==> config.mk <==
export PLATFORM = ihp-sg13g2
export DESIGN_NAME = gpio_sel_regs_flat
export DESIGN_NICKNAME = d
export VERILOG_FILES = /design/src/rtl/gpio_sel_regs_if.sv /design/src/rtl/gpio_sel_regs.sv /design/src/flat_wrapper.sv
export SDC_FILE = /design/constraint.sdc
export NUM_CORES = 1
export LEC_CHECK = 0
export BUFFER_PORTS_ARGS = -buffer_cell sg13g2_buf_2
export CAP_MARGIN = 20
export CORE_MARGIN = 18
export CORE_UTILIZATION = 49
export CTS_CLUSTER_DIAMETER = 50
export CTS_CLUSTER_SIZE = 7
export DETAILED_ROUTE_END_ITERATION = 8
export PLACE_DENSITY = 0.82
export SLEW_MARGIN = 20
export SYNTH_ARGS = -nofsm -noshare
export SYNTH_HDL_FRONTEND = slang
export SYNTH_SLANG_ARGS = --single-unit
==> constraint.sdc <==
create_clock -name clk -period 1.7 [get_ports clk]
set_input_delay 0.085 -clock clk [delete_from_list [all_inputs] [get_ports clk]]
set_output_delay 0.085 -clock clk [all_outputs]
set_load 0.005 [all_outputs]
==> src/rtl/gpio_sel_regs_if.sv <==
// Wishbone classic slave bundle for the GPIO design-select register bank.
// Signal names keep the Wishbone _i/_o suffixes as seen from the slave side.
interface gpio_sel_regs_if;
  logic        wb_cyc_i;
  logic        wb_stb_i;
  logic        wb_we_i;
  logic [31:0] wb_adr_i;
  logic [31:0] wb_dat_i;
  logic [3:0]  wb_sel_i;
  logic [31:0] wb_dat_o;
  logic        wb_ack_o;

  modport master (
    output wb_cyc_i, wb_stb_i, wb_we_i, wb_adr_i, wb_dat_i, wb_sel_i,
    input  wb_dat_o, wb_ack_o
  );

  modport slave (
    input  wb_cyc_i, wb_stb_i, wb_we_i, wb_adr_i, wb_dat_i, wb_sel_i,
    output wb_dat_o, wb_ack_o
  );
endinterface

==> src/rtl/gpio_sel_regs.sv <==
// Shadowed per-pin design-select registers for 38 GPIO pins, committed to the output mux as a whole.
// Optional macro GPIO_SEL_RANGE_CHECK_EN rejects nibbles >= NUM_DESIGNS and adds a sticky RANGE_ERR flag.
module gpio_sel_regs #(
  parameter logic [31:0] BASE_ADDR   = 32'h3000_0000,
  parameter int          NUM_DESIGNS = 13
) (
  input  logic           clk,
  input  logic           nrst,
  gpio_sel_regs_if.slave wb,
  output logic [31:0]    pin_0to7_sel,
  output logic [31:0]    pin_8to15_sel,
  output logic [31:0]    pin_16to23_sel,
  output logic [31:0]    pin_24to31_sel,
  output logic [23:0]    pin_32to37_sel
);

  typedef enum logic {
    IDLE,
    ACK
  } state_t;

  state_t      state_q;
  state_t      state_d;

  logic [31:0] shadow_q [5];
  logic [31:0] active_q [5];
  logic        auto_q;
  logic        pending_q;
  logic        range_err_q;
  logic [31:0] dat_q;

  logic        req;
  logic        in_window;
  logic [2:0]  idx;
  logic        wr_sel;
  logic        wr_ctrl;
  logic        wr_status;
  logic [31:0] old_val;
  logic [31:0] merged;
  logic        range_hit;
  logic [31:0] rdata;
  logic [3:0]  nib;

  assign req       = (state_q == IDLE) && wb.wb_cyc_i && wb.wb_stb_i;
  assign in_window = (wb.wb_adr_i[31:5] == BASE_ADDR[31:5]);
  assign idx       = wb.wb_adr_i[4:2];
  assign wr_sel    = req && wb.wb_we_i && in_window && (idx < 3'd5);
  assign wr_ctrl   = req && wb.wb_we_i && in_window && (idx == 3'd5) && wb.wb_sel_i[0];
  assign wr_status = req && wb.wb_we_i && in_window && (idx == 3'd6) && wb.wb_sel_i[0];

  always_comb begin
    state_d = state_q;
    case (state_q)
      IDLE:    if (wb.wb_cyc_i && wb.wb_stb_i) state_d = ACK;
      ACK:     state_d = IDLE;
      default: state_d = IDLE;
    endcase
  end

  always_ff @(posedge clk or negedge nrst) begin
    if (!nrst) state_q <= IDLE;
    else       state_q <= state_d;
  end

  always_comb begin
    case (idx)
      3'd0:    old_val = shadow_q[0];
      3'd1:    old_val = shadow_q[1];
      3'd2:    old_val = shadow_q[2];
      3'd3:    old_val = shadow_q[3];
      3'd4:    old_val = shadow_q[4];
      default: old_val = '0;
    endcase
  end

`ifdef GPIO_SEL_RANGE_CHECK_EN
  localparam logic [4:0] NUM_DESIGNS_W = 5'(NUM_DESIGNS);

  // Out-of-range nibbles keep their old value; in-range ones in the same write still land.
  always_comb begin
    merged    = old_val;
    range_hit = 1'b0;
    nib       = '0;
    for (int n = 0; n < 8; n++) begin
      if (wb.wb_sel_i[n >> 1]) begin
        nib = wb.wb_dat_i[4*n +: 4];
        if ({1'b0, nib} >= NUM_DESIGNS_W) range_hit = 1'b1;
        else                              merged[4*n +: 4] = nib;
      end
    end
    if (idx == 3'd4) merged[31:24] = 8'h00;
  end

  always_ff @(posedge clk or negedge nrst) begin
    if (!nrst)                              range_err_q <= 1'b0;
    else if (wr_sel && range_hit)           range_err_q <= 1'b1;
    else if (wr_status && wb.wb_dat_i[1])   range_err_q <= 1'b0;
  end
`else
  always_comb begin
    merged    = old_val;
    range_hit = 1'b0;
    nib       = '0;
    for (int n = 0; n < 8; n++) begin
      if (wb.wb_sel_i[n >> 1]) begin
        nib = wb.wb_dat_i[4*n +: 4];
        merged[4*n +: 4] = nib;
      end
    end
    if (idx == 3'd4) merged[31:24] = 8'h00;
  end

  assign range_err_q = 1'b0;

  logic [31:0] unused_no_range;
  assign unused_no_range = {NUM_DESIGNS[29:0], wr_status, range_hit};
`endif

  always_comb begin
    rdata = '0;
    if (in_window) begin
      case (idx)
        3'd0:    rdata = shadow_q[0];
        3'd1:    rdata = shadow_q[1];
        3'd2:    rdata = shadow_q[2];
        3'd3:    rdata = shadow_q[3];
        3'd4:    rdata = {8'h00, shadow_q[4][23:0]};
        3'd5:    rdata = {30'd0, auto_q, 1'b0};
        3'd6:    rdata = {30'd0, range_err_q, pending_q};
        default: rdata = '0;
      endcase
    end
  end

  // All register effects happen on the IDLE->ACK edge, so a commit is visible in the ACK cycle.
  always_ff @(posedge clk or negedge nrst) begin
    if (!nrst) begin
      for (int i = 0; i < 5; i++) begin
        shadow_q[i] <= '0;
        active_q[i] <= '0;
      end
      auto_q    <= 1'b0;
      pending_q <= 1'b0;
      dat_q     <= '0;
    end else begin
      dat_q <= '0;
      if (req && !wb.wb_we_i) dat_q <= rdata;
      if (wr_sel) begin
        for (int i = 0; i < 5; i++) begin
          if (idx == 3'(i)) begin
            shadow_q[i] <= merged;
            if (auto_q) active_q[i] <= merged;
          end
        end
        if (!auto_q) pending_q <= 1'b1;
      end
      if (wr_ctrl) begin
        auto_q <= wb.wb_dat_i[1];
        if (wb.wb_dat_i[0]) begin
          for (int i = 0; i < 5; i++) active_q[i] <= shadow_q[i];
          pending_q <= 1'b0;
        end
      end
    end
  end

  assign wb.wb_ack_o    = (state_q == ACK);
  assign wb.wb_dat_o    = dat_q;
  assign pin_0to7_sel   = active_q[0];
  assign pin_8to15_sel  = active_q[1];
  assign pin_16to23_sel = active_q[2];
  assign pin_24to31_sel = active_q[3];
  assign pin_32to37_sel = active_q[4][23:0];

  logic unused_bits;
  assign unused_bits = ^{wb.wb_adr_i[1:0], active_q[4][31:24], shadow_q[4][31:24]};

endmodule
==> src/flat_wrapper.sv <==
// flat-port wrapper written by rule: the top's interface ports become plain ports
module gpio_sel_regs_flat 
#(
  parameter logic [31:0] BASE_ADDR   = 32'h3000_0000,
  parameter int          NUM_DESIGNS = 13
)
  (clk, nrst, pin_0to7_sel, pin_8to15_sel, pin_16to23_sel, pin_24to31_sel, pin_32to37_sel, wb_wb_cyc_i, wb_wb_stb_i, wb_wb_we_i, wb_wb_adr_i, wb_wb_dat_i, wb_wb_sel_i, wb_wb_dat_o, wb_wb_ack_o);
  gpio_sel_regs_if wb_i ();
  input  logic clk;
  input  logic nrst;
  output logic [31:0] pin_0to7_sel;
  output logic [31:0] pin_8to15_sel;
  output logic [31:0] pin_16to23_sel;
  output logic [31:0] pin_24to31_sel;
  output logic [23:0] pin_32to37_sel;
  input wire logic [$bits(wb_i.wb_cyc_i)-1:0] wb_wb_cyc_i;
  input wire logic [$bits(wb_i.wb_stb_i)-1:0] wb_wb_stb_i;
  input wire logic [$bits(wb_i.wb_we_i)-1:0] wb_wb_we_i;
  input wire logic [$bits(wb_i.wb_adr_i)-1:0] wb_wb_adr_i;
  input wire logic [$bits(wb_i.wb_dat_i)-1:0] wb_wb_dat_i;
  input wire logic [$bits(wb_i.wb_sel_i)-1:0] wb_wb_sel_i;
  output wire logic [$bits(wb_i.wb_dat_o)-1:0] wb_wb_dat_o;
  output wire logic [$bits(wb_i.wb_ack_o)-1:0] wb_wb_ack_o;
  assign wb_i.wb_cyc_i = wb_wb_cyc_i;
  assign wb_i.wb_stb_i = wb_wb_stb_i;
  assign wb_i.wb_we_i = wb_wb_we_i;
  assign wb_i.wb_adr_i = wb_wb_adr_i;
  assign wb_i.wb_dat_i = wb_wb_dat_i;
  assign wb_i.wb_sel_i = wb_wb_sel_i;
  assign wb_wb_dat_o = wb_i.wb_dat_o;
  assign wb_wb_ack_o = wb_i.wb_ack_o;
  gpio_sel_regs #(.BASE_ADDR(BASE_ADDR), .NUM_DESIGNS(NUM_DESIGNS)) u_core (.clk(clk), .nrst(nrst), .wb(wb_i), .pin_0to7_sel(pin_0to7_sel), .pin_8to15_sel(pin_8to15_sel), .pin_16to23_sel(pin_16to23_sel), .pin_24to31_sel(pin_24to31_sel), .pin_32to37_sel(pin_32to37_sel));
endmodule
## Word-level counts from Yosys, hierarchy flattened

Cells that the tools add are included.

| storage, ports and cells | value |
|---|---|
| bits in registers | 355 |
| logic and storage cells | 71 |

| operators by class | value |
|---|---|
| magnitude comparators | 1 |
| eq/ne operators | 7 |
| muxes and demuxes | 32 |
| bitwise gates (word level) | 1 |
| reductions and logical operators | 16 |

Operator list:

| cell | count |
|---|---|
| 160-bit 2-to-1 mux | 3 |
| 32-bit 2-to-1 mux | 12 |
| 32-bit one-hot mux with 7 select lines | 1 |
| 32-bit one-hot mux with 4 select lines | 1 |
| 4-bit 2-to-1 mux | 8 |
| 27-bit by 25-bit equality test with 1-bit output, second input constant | 1 |
| 2-bit AND reduction | 5 |
| 3-bit equality test, second input constant | 3 |
| 1-bit logical AND | 9 |
| 8-bit 2-to-1 mux | 1 |
| 3-bit by 2-bit equality test with 1-bit output, second input constant | 2 |
| 1-bit 2-to-1 mux | 5 |
| 3-bit by 1-bit equality test with 1-bit output, second input constant | 1 |
| 3-bit zero test | 1 |
| 3-bit < comparator, second input constant | 1 |
| 1-bit one-hot mux with 2 select lines | 1 |
| 1-bit zero test | 1 |
| 1-bit inverter | 1 |

## Logic depth before layout (Yosys ltp)

Gate-level depths: netlist (run 1).

| depth | value |
|---|---|
| depth in word-level cells | 9 |
| mapped depth | 12 |
| mapped depth without buffers | 6 |

## Worst setup path before layout (run 1)

OpenSTA, ideal clock, no wires.

| timing | value |
|---|---|
| kind | register -> register |
| start | reg u_core.state_q, in the netlist u_core.wb.wb_ack_o |
| end | reg u_core.active_q, in the netlist u_core.pin_0to7_sel[10] |
| data arrival time | 1.403 ns |
| required time | 1.578 ns |
| path slack | 0.175 ns |
| cell stages (with the launch flop) | 11 |
| path buffers | 5 |
| clock period less this slack | 1.525 ns |
| cell sequence | dfrbpq_1 nand3b_1 nor4_2 and4_1 buf_8 buf_16 and2_1 buf_8 buf_16 buf_8 mux2_1 |

| on the way | value |
|---|---|
| word-level cells in the longest chain between the ends | 9 |
| elaborated cells on any way between the ends | 11 |
| those cells by class | mux: 3; bitwise: 1; reduce/logical: 7 |

Ends and longest elaborated chain:

| element | RTL line | source |
|---|---|---|
| from (decl) | gpio_sel_regs.sv:22 | `state_t state_q;` |
| from (signal assigned) | gpio_sel_regs.sv:62 | `else state_q <= state_d;` |
| 1-bit inverter * | - |  |
| 1-bit logical AND * (2 in series) | gpio_sel_regs.sv:44 | `assign req = (state_q == IDLE) && wb.wb_cyc_i && wb.wb_stb_i;` |
| 1-bit logical AND * | gpio_sel_regs.sv:47, gpio_sel_regs.sv:48 |  |
| 1-bit logical AND * | - |  |
| 1-bit logical AND | gpio_sel_regs.sv:47 | `assign wr_sel = req && wb.wb_we_i && in_window && (idx < 3'd5);` |
| 160-bit 2-to-1 mux | gpio_sel_regs.sv:148 | `if (wr_sel) begin` |
| 160-bit 2-to-1 mux | gpio_sel_regs.sv:159 | `if (wb.wb_dat_i[0]) begin` |
| 160-bit 2-to-1 mux * | gpio_sel_regs.sv:157 | `if (wr_ctrl) begin` |
| to (signal, indexed assignment) | gpio_sel_regs.sv:152 | `if (auto_q) active_q[i] <= merged;` |
| to (decl) | gpio_sel_regs.sv:26 | `logic [31:0] active_q [5];` |

Every way passes the cells marked *; elsewhere a longest branch is shown, timed or not.
A chain may end at the register's enable or synchronous reset.

## Worst setup path after layout (run 1)

| timing | value |
|---|---|
| start | reg u_core.state_q, in the netlist u_core.wb.wb_ack_o |
| end | reg u_core.active_q, in the netlist u_core.pin_24to31_sel[1] |

Same word-level chain as after synthesis.

==> results.toml, run 1 <==
[die]
floorplan.io_pins = 258
die_ht_um = 286
chipWidth_um = 286
die_area_sq_um = 81800
fp.coreArea_sq_um = 61300
tapCellCount = 0
starting_density = 0.499
placement_rows = 65

[min_path]
timing.hold.worst_path_depth = 3
hold_path.class = "in -> reg"
hold_path_end = "u_core.auto_q"
hold_start = "wb_wb_sel_i[0]"

[global_route]
antenna_found_initial = 0
first_global_vias = 13900
grt_first_pass_wirelength_um = 111000
global_route_congestion_overflow_total = 0
grt_util_all_layers = 0.119
pin_count_of_the_biggest_net_entering_global_routing = 9

[critical_path]
crit_arrival_ns = 1.90
endpoint_of_the_worst_slack_reg_to_reg_timing_path = "u_core.pin_24to31_sel[1]"
r2r.worst_path.cells = 10
regToRegStartpoint = "u_core.wb.wb_ack_o"
start_kind = "flop"
criticalPathCategory = "reg -> reg"
path_max_fanout = 7
critical_path_capture_point_type = "flop"
reg2reg_setup_slack_ns = 0.01
timing.critical_path.required_ns = 1.91

[placed_design]
detailedPlacementHpwl_um = 58300
worst_setup_slack_before_clock_tree_synthesis_ns = -0.120
io_buffers = 255
gp_routability_congestion = 0.527

[detailed_routing]
drtIter0Drc = 1203
postRouteWirelength_um = 76400
postRouteAntennaNets = 0
vias = 14100
post_drt_wl_per_cell_um = 37.1
route.detailed.vias_per_inst = 6.85
detail_route.first_pass.iterations = 5
drc_errors = 0

[logic_synthesis]
syn_inst = 1559
yosys-top-cells-count = "sg13g2_dfrbpq_1, sg13g2_mux2_1, sg13g2_nand2_1"
syn-cell-area_sq_um = 30600
synth_top_area_frac = 0.542
yosys_register_bits = 339
synth.yosys.seq_area_share = 0.542
synthMostInstantiatedCell = "sg13g2_dfrbpq_1"
synth_flop_cell = "sg13g2_dfrbpq_1"
synth_area_per_cell_sq_um = 19.6
synthesized_netlist_net_count = 1632
synth.top_cells.by_area = "sg13g2_dfrbpq_1, sg13g2_mux2_1, sg13g2_o21ai_1"
ys_types = 31
synth-warning-count = 1
netlist.top_cell.by_area = "sg13g2_dfrbpq_1"

[finish]
filler_cell_count = 2897
nNetsFinal = 2111
n_antenna_cell = 0
layout-drive-gt1-share = 0.238
multi_input_comb_area_sq_um = 11900
ff_latch_area_sq_um = 16600
flow.area_growth_from_synthesis_pct = 23.1

[sta]
setup_slack_ns = 0.00957
max_slew_margin = 0.822
final.min_clock_period_ns = 1.69
final_min_period_over_clock_period = 0.994
fin_tns_setup_ns = 0
finalSetupViolations = 0
finalHoldViolations = 0
grt_setup_unrepaired = "true"
timing.fmax_mhz = 592
worst_hold_slack_ns = 0.0877
final.setup_skew_ns = 0.00952
tightestPinTransition_ns = 0.447
pins_over_their_fanout_limit = 0
finalMaxSlewViolations = 0

[pwr]
worst_vdd_ir_uv = 25100
internal_power_mw = 16.7
design_power_total_mw = 19.7
switchingPower_mw = 2.97
clock_power_share = 0.423
power.share.sequential = 0.549
powerDensity_nw_per_um2 = 522
cellLeakagePower_nw = 1800
power.share.combinational = 0.028
p_sw_frac = 0.151

[clocking]
number_of_buffers_inserted_during_clock_tree_synthesis = 65
htree_levels = 3
clk_latency_ns = 0.34
tritoncts = "done"
cts.root.buffer_cell = "sg13g2_buf_8"
clk_transition_reported_paths_ns = 0.02
clock-sinks = 339
max-clock-path-buffers = 3

[run]
cap_violations = 0

[run_status]
outcome = "completed"
## per-layer routing
layer	GRT usage	routed length, um	vias up
Metal5	0	97	-
Metal4	0.00589	4790	22
Metal3	0.190	34100	684
Metal2	0.290	37400	6693
Metal1	-	-	6699
## critical path, stage by stage (launching register included)
cell and delay (ns):
sg13g2_dfrbpq_2 0.18, sg13g2_nand3b_1 0.14, sg13g2_nor4_2 0.12, sg13g2_buf_2 0.14, sg13g2_and4_2 0.21, sg13g2_buf_2 0.10
sg13g2_nand3_1 0.17, sg13g2_buf_8 0.15, sg13g2_buf_16 0.09, sg13g2_mux2_1 0.13, sg13g2_mux2_1 0.13
## cells by family (layout without fill, tap and decap cells)
kind of cell | count (synthesis) | in the layout | synth area share
muxes | 284 | 284 | 0.168
buffers and inverters | 183 | 682 | 0.0683
DFF | 339 | 339 | 0.542
and+or+nand+nor | 393 | 393 | 0.105
AOI/OAI and AO/OA | 360 | 360 | 0.116
## worst max-delay path by stage
stage | startpoint | endpoint | slack [ns] | cells after the start
floorplan | u_core.wb.wb_ack_o | u_core.pin_0to7_sel[10] | 0.17 | 10
global placement | wb_wb_adr_i[3] | u_core.pin_32to37_sel[13] | -0.06 | 10
detailed placement | wb_wb_adr_i[3] | u_core.pin_24to31_sel[1] | -0.12 | 9
CTS | u_core.wb.wb_ack_o | u_core.pin_24to31_sel[1] | 0.02 | 10
global route | u_core.wb.wb_ack_o | u_core.pin_24to31_sel[1] | -0.07 | 10
finish | u_core.wb.wb_ack_o | u_core.pin_24to31_sel[1] | 0.01 | 10
## final cells by class
type	instances	share of cell area
multi-input cells	1037	0.317
inverters	17	0.00245
clock buffers	74	0.0810
flip-flops and latches	339	0.441
clock inverters	13	0.00212
repair buffers	578	0.157
## layout by cell type, fill, tap and decap left out, drive strengths merged, types with 36 or more instances in the layout
cell    netlist  final
buf         166    649
dfrbpq      339    339
mux2        284    284
nand2       224    224
o21ai       213    213
a21oi        64     64
a22oi        45     45
nor2b        43     43
and2         43     43
nor2         36     36
## power by group through the flow
stage	registers [mW]	clock network (mW)	logic, mW
floorplan	10.9	0	0.212
global placement	10.9	0	0.508
detailed placement	10.9	0	0.523
CTS	10.8	8.31	0.534
global route	10.8	8.63	0.583
finish	10.8	8.31	0.544
## metrics by stage
stage               std cells  area (sq um)   util
global placement         1955         34300  0.559
floorplan                1559         30600      -
detailed placement       1956         34300  0.559
finish                   2058         37700  0.615
global route             2058         37700  0.615
CTS                      2050         37500  0.612
## repair_timing
action	CTS	global route
endpoints found under the setup margin	15	252
pin swaps	2	7
endpoints found under the hold margin	2	0
resized for setup	2	23
hold buffers	3	0
setup buffers	4	8
## flip-flops by register name, indices dropped and copies added (netlist names)
signal                 cells
u_core.pin_16to23_sel     32
u_core.pin_32to37_sel     24
u_core.wb.wb_dat_o        32
u_core.pending_q           1
u_core.pin_8to15_sel      32
u_core.auto_q              1
u_core.pin_24to31_sel     32
u_core.wb.wb_ack_o         1
u_core.shadow_q          152
u_core.pin_0to7_sel       32
No activity file was read; power rests on OpenSTA's default activity.
==> run 2, diff against run 1 <==
- clock period: 1.7 -> 1.88 ns (I/O delays scaled with it)
==> results.toml, run 2 (synthesis gave the netlist of run 1 again) <==
[detailed_routing]
route.detailed.vias_per_inst = 6.86
detail_route.first_pass.iterations = 7
drtIter0Drc = 1221
post_drt_wl_per_cell_um = 37.4
vias = 13900
drc_errors = 0
postRouteAntennaNets = 0
postRouteWirelength_um = 75700

[sta]
pins_over_their_fanout_limit = 0
max_slew_margin = 0.826
final.setup_skew_ns = 0.0103
finalMaxSlewViolations = 0
fin_tns_setup_ns = 0
final.min_clock_period_ns = 1.80
finalSetupViolations = 0
finalHoldViolations = 0
setup_slack_ns = 0.0752
timing.fmax_mhz = 554
tightestPinTransition_ns = 0.437
final_min_period_over_clock_period = 0.960

[die]
fp.coreArea_sq_um = 61300
floorplan.io_pins = 258
placement_rows = 65
chipWidth_um = 286
tapCellCount = 0
starting_density = 0.499
die_ht_um = 286
die_area_sq_um = 81800

[finish]
layout.cells.non_filler = 2023
final_cell_area_sq_um = 36500
nNetsFinal = 2078
mostFrequentLayoutCell = "sg13g2_dfrbpq_1"
largest_register = "u_core.shadow_q"
largest_register_ffs = 152
mostFrequentLayoutCells = "sg13g2_dfrbpq_1, sg13g2_buf_2, sg13g2_mux2_1"
flow.area_growth_from_synthesis_pct = 19.3
layout-drive-gt1-share = 0.205
n_antenna_cell = 0

[clocking]
clock-sinks = 339
htree_levels = 3
number_of_buffers_inserted_during_clock_tree_synthesis = 65
max-clock-path-buffers = 3
clk_latency_ns = 0.34
clk_transition_reported_paths_ns = 0.03
cts.root.buffer_cell = "sg13g2_buf_8"
tritoncts = "done"

[critical_path]
path_cells = "nand3b_1, nor4_2, buf_2, and4_2, buf_1, nand3_1, buf_4, buf_2, mux2_1, mux2_1"
critical_path_capture_point_type = "flop"
criticalPathCategory = "reg -> reg"
crit_arrival_ns = 2.03
start_kind = "flop"
critical_path.top_delay_family = "simple AND/OR/NAND/NOR gates"
critical_path_buf_inv_count = 4
critical-path-slowest-cell = "sg13g2_and4_2"
timing.critical_path.required_ns = 2.10
critical_path_s_largest_stage_delay_ns = 0.24
path_max_fanout = 8

[global_route]
global_route_congestion_overflow_total = 0
antenna_found_initial = 0
first_global_vias = 13700
grt_util_all_layers = 0.118
grt_first_pass_wirelength_um = 109000
pin_count_of_the_biggest_net_entering_global_routing = 9

[placed_design]
place.detailed.instances = 1932
io_buffers = 255
gp_routability_congestion = 0.524
worst_setup_slack_before_clock_tree_synthesis_ns = -0.00602
post_dp_cell_area_sq_um = 33300
detailedPlacementHpwl_um = 58100

[pwr]
worst_vdd_ir_uv = 10200
cellLeakagePower_nw = 1830
powerDensity_nw_per_um2 = 485

[run_status]
outcome = "completed"

[run]
cap_violations = 0

[min_path]
hold_path.class = "in -> reg"
[run 2: changes by cell type in the layout (fill, tap and decap cells not counted), sizes merged]
cell         previous run  this run
buf                   649       613
dlygate4sd3             3         4
[run 2: layer usage]
layer	up-vias	global-route usage	part of all wire	wire length [um]
Metal2	6646	0.284	0.49	37200
Metal4	14	0.00531	0.054	4080
Metal1	6632	-	-	-
Metal3	592	0.191	0.45	34300
Metal5	-	0	0.0015	114
[run 2: layout make-up]
class | count | area (sq um)
multi-input cells | 1037 | 11900
clock buffers | 72 | 3000
clock inverters | 13 | 90.7
inverters | 17 | 92.5
repair buffers | 545 | 4820
flip-flops and latches | 339 | 16600
fillers | 3023 | 24800
[run 2: final timing paths]
kind                                      start                   endpoint  slack, ns  cells after the start
max                          u_core.wb.wb_ack_o  u_core.pin_24to31_sel[16]       0.08                     10
min                              wb_wb_dat_i[5]        u_core.shadow_q[37]       0.15                      4
max reg2reg                  u_core.wb.wb_ack_o  u_core.pin_24to31_sel[16]       0.08                     10
min reg2reg                u_core.shadow_q[123]       u_core.shadow_q[123]       0.29                      2
max in group asynchronous                  nrst         u_core.shadow_q[2]       0.75                      5
min in group asynchronous                  nrst  u_core.pin_16to23_sel[20]       0.40                      2
[run 2: what timing repair did]
action,in CTS,in global routing
hold buffers,4,0
setup endpoints to repair,0,53
gates resized for setup,0,4
hold endpoints to repair,6,0
setup buffers,0,2
[run 2: power breakdown]
part | internal (mW) | switching, mW | total [mW]
Clock | 5.10 | 2.38 | 7.48
Combinational | 0.144 | 0.334 | 0.478
Sequential | 9.77 | 0.000419 | 9.77
Total | 15.0 | 2.72 | 17.7
[run 2: tightest hold or removal path, stage by stage]
cell            delay (ns)
sg13g2_buf_2          0.06
sg13g2_a22oi_1        0.07
sg13g2_o21ai_1        0.09
sg13g2_mux2_1         0.11
[run 2: through the flow]
| step | utilization | hold slack [ns] | power [mW] |
|---|---|---|---|
| after floorplan | - | 0.191 | 10.0 |
| after global placement | 0.543 | 0.277 | 10.3 |
| after detailed placement | 0.544 | 0.287 | 10.3 |
| after CTS | 0.595 | 0.118 | 17.7 |
| after global routing | 0.596 | 0.138 | 18.0 |
| final | 0.596 | 0.152 | 17.7 |
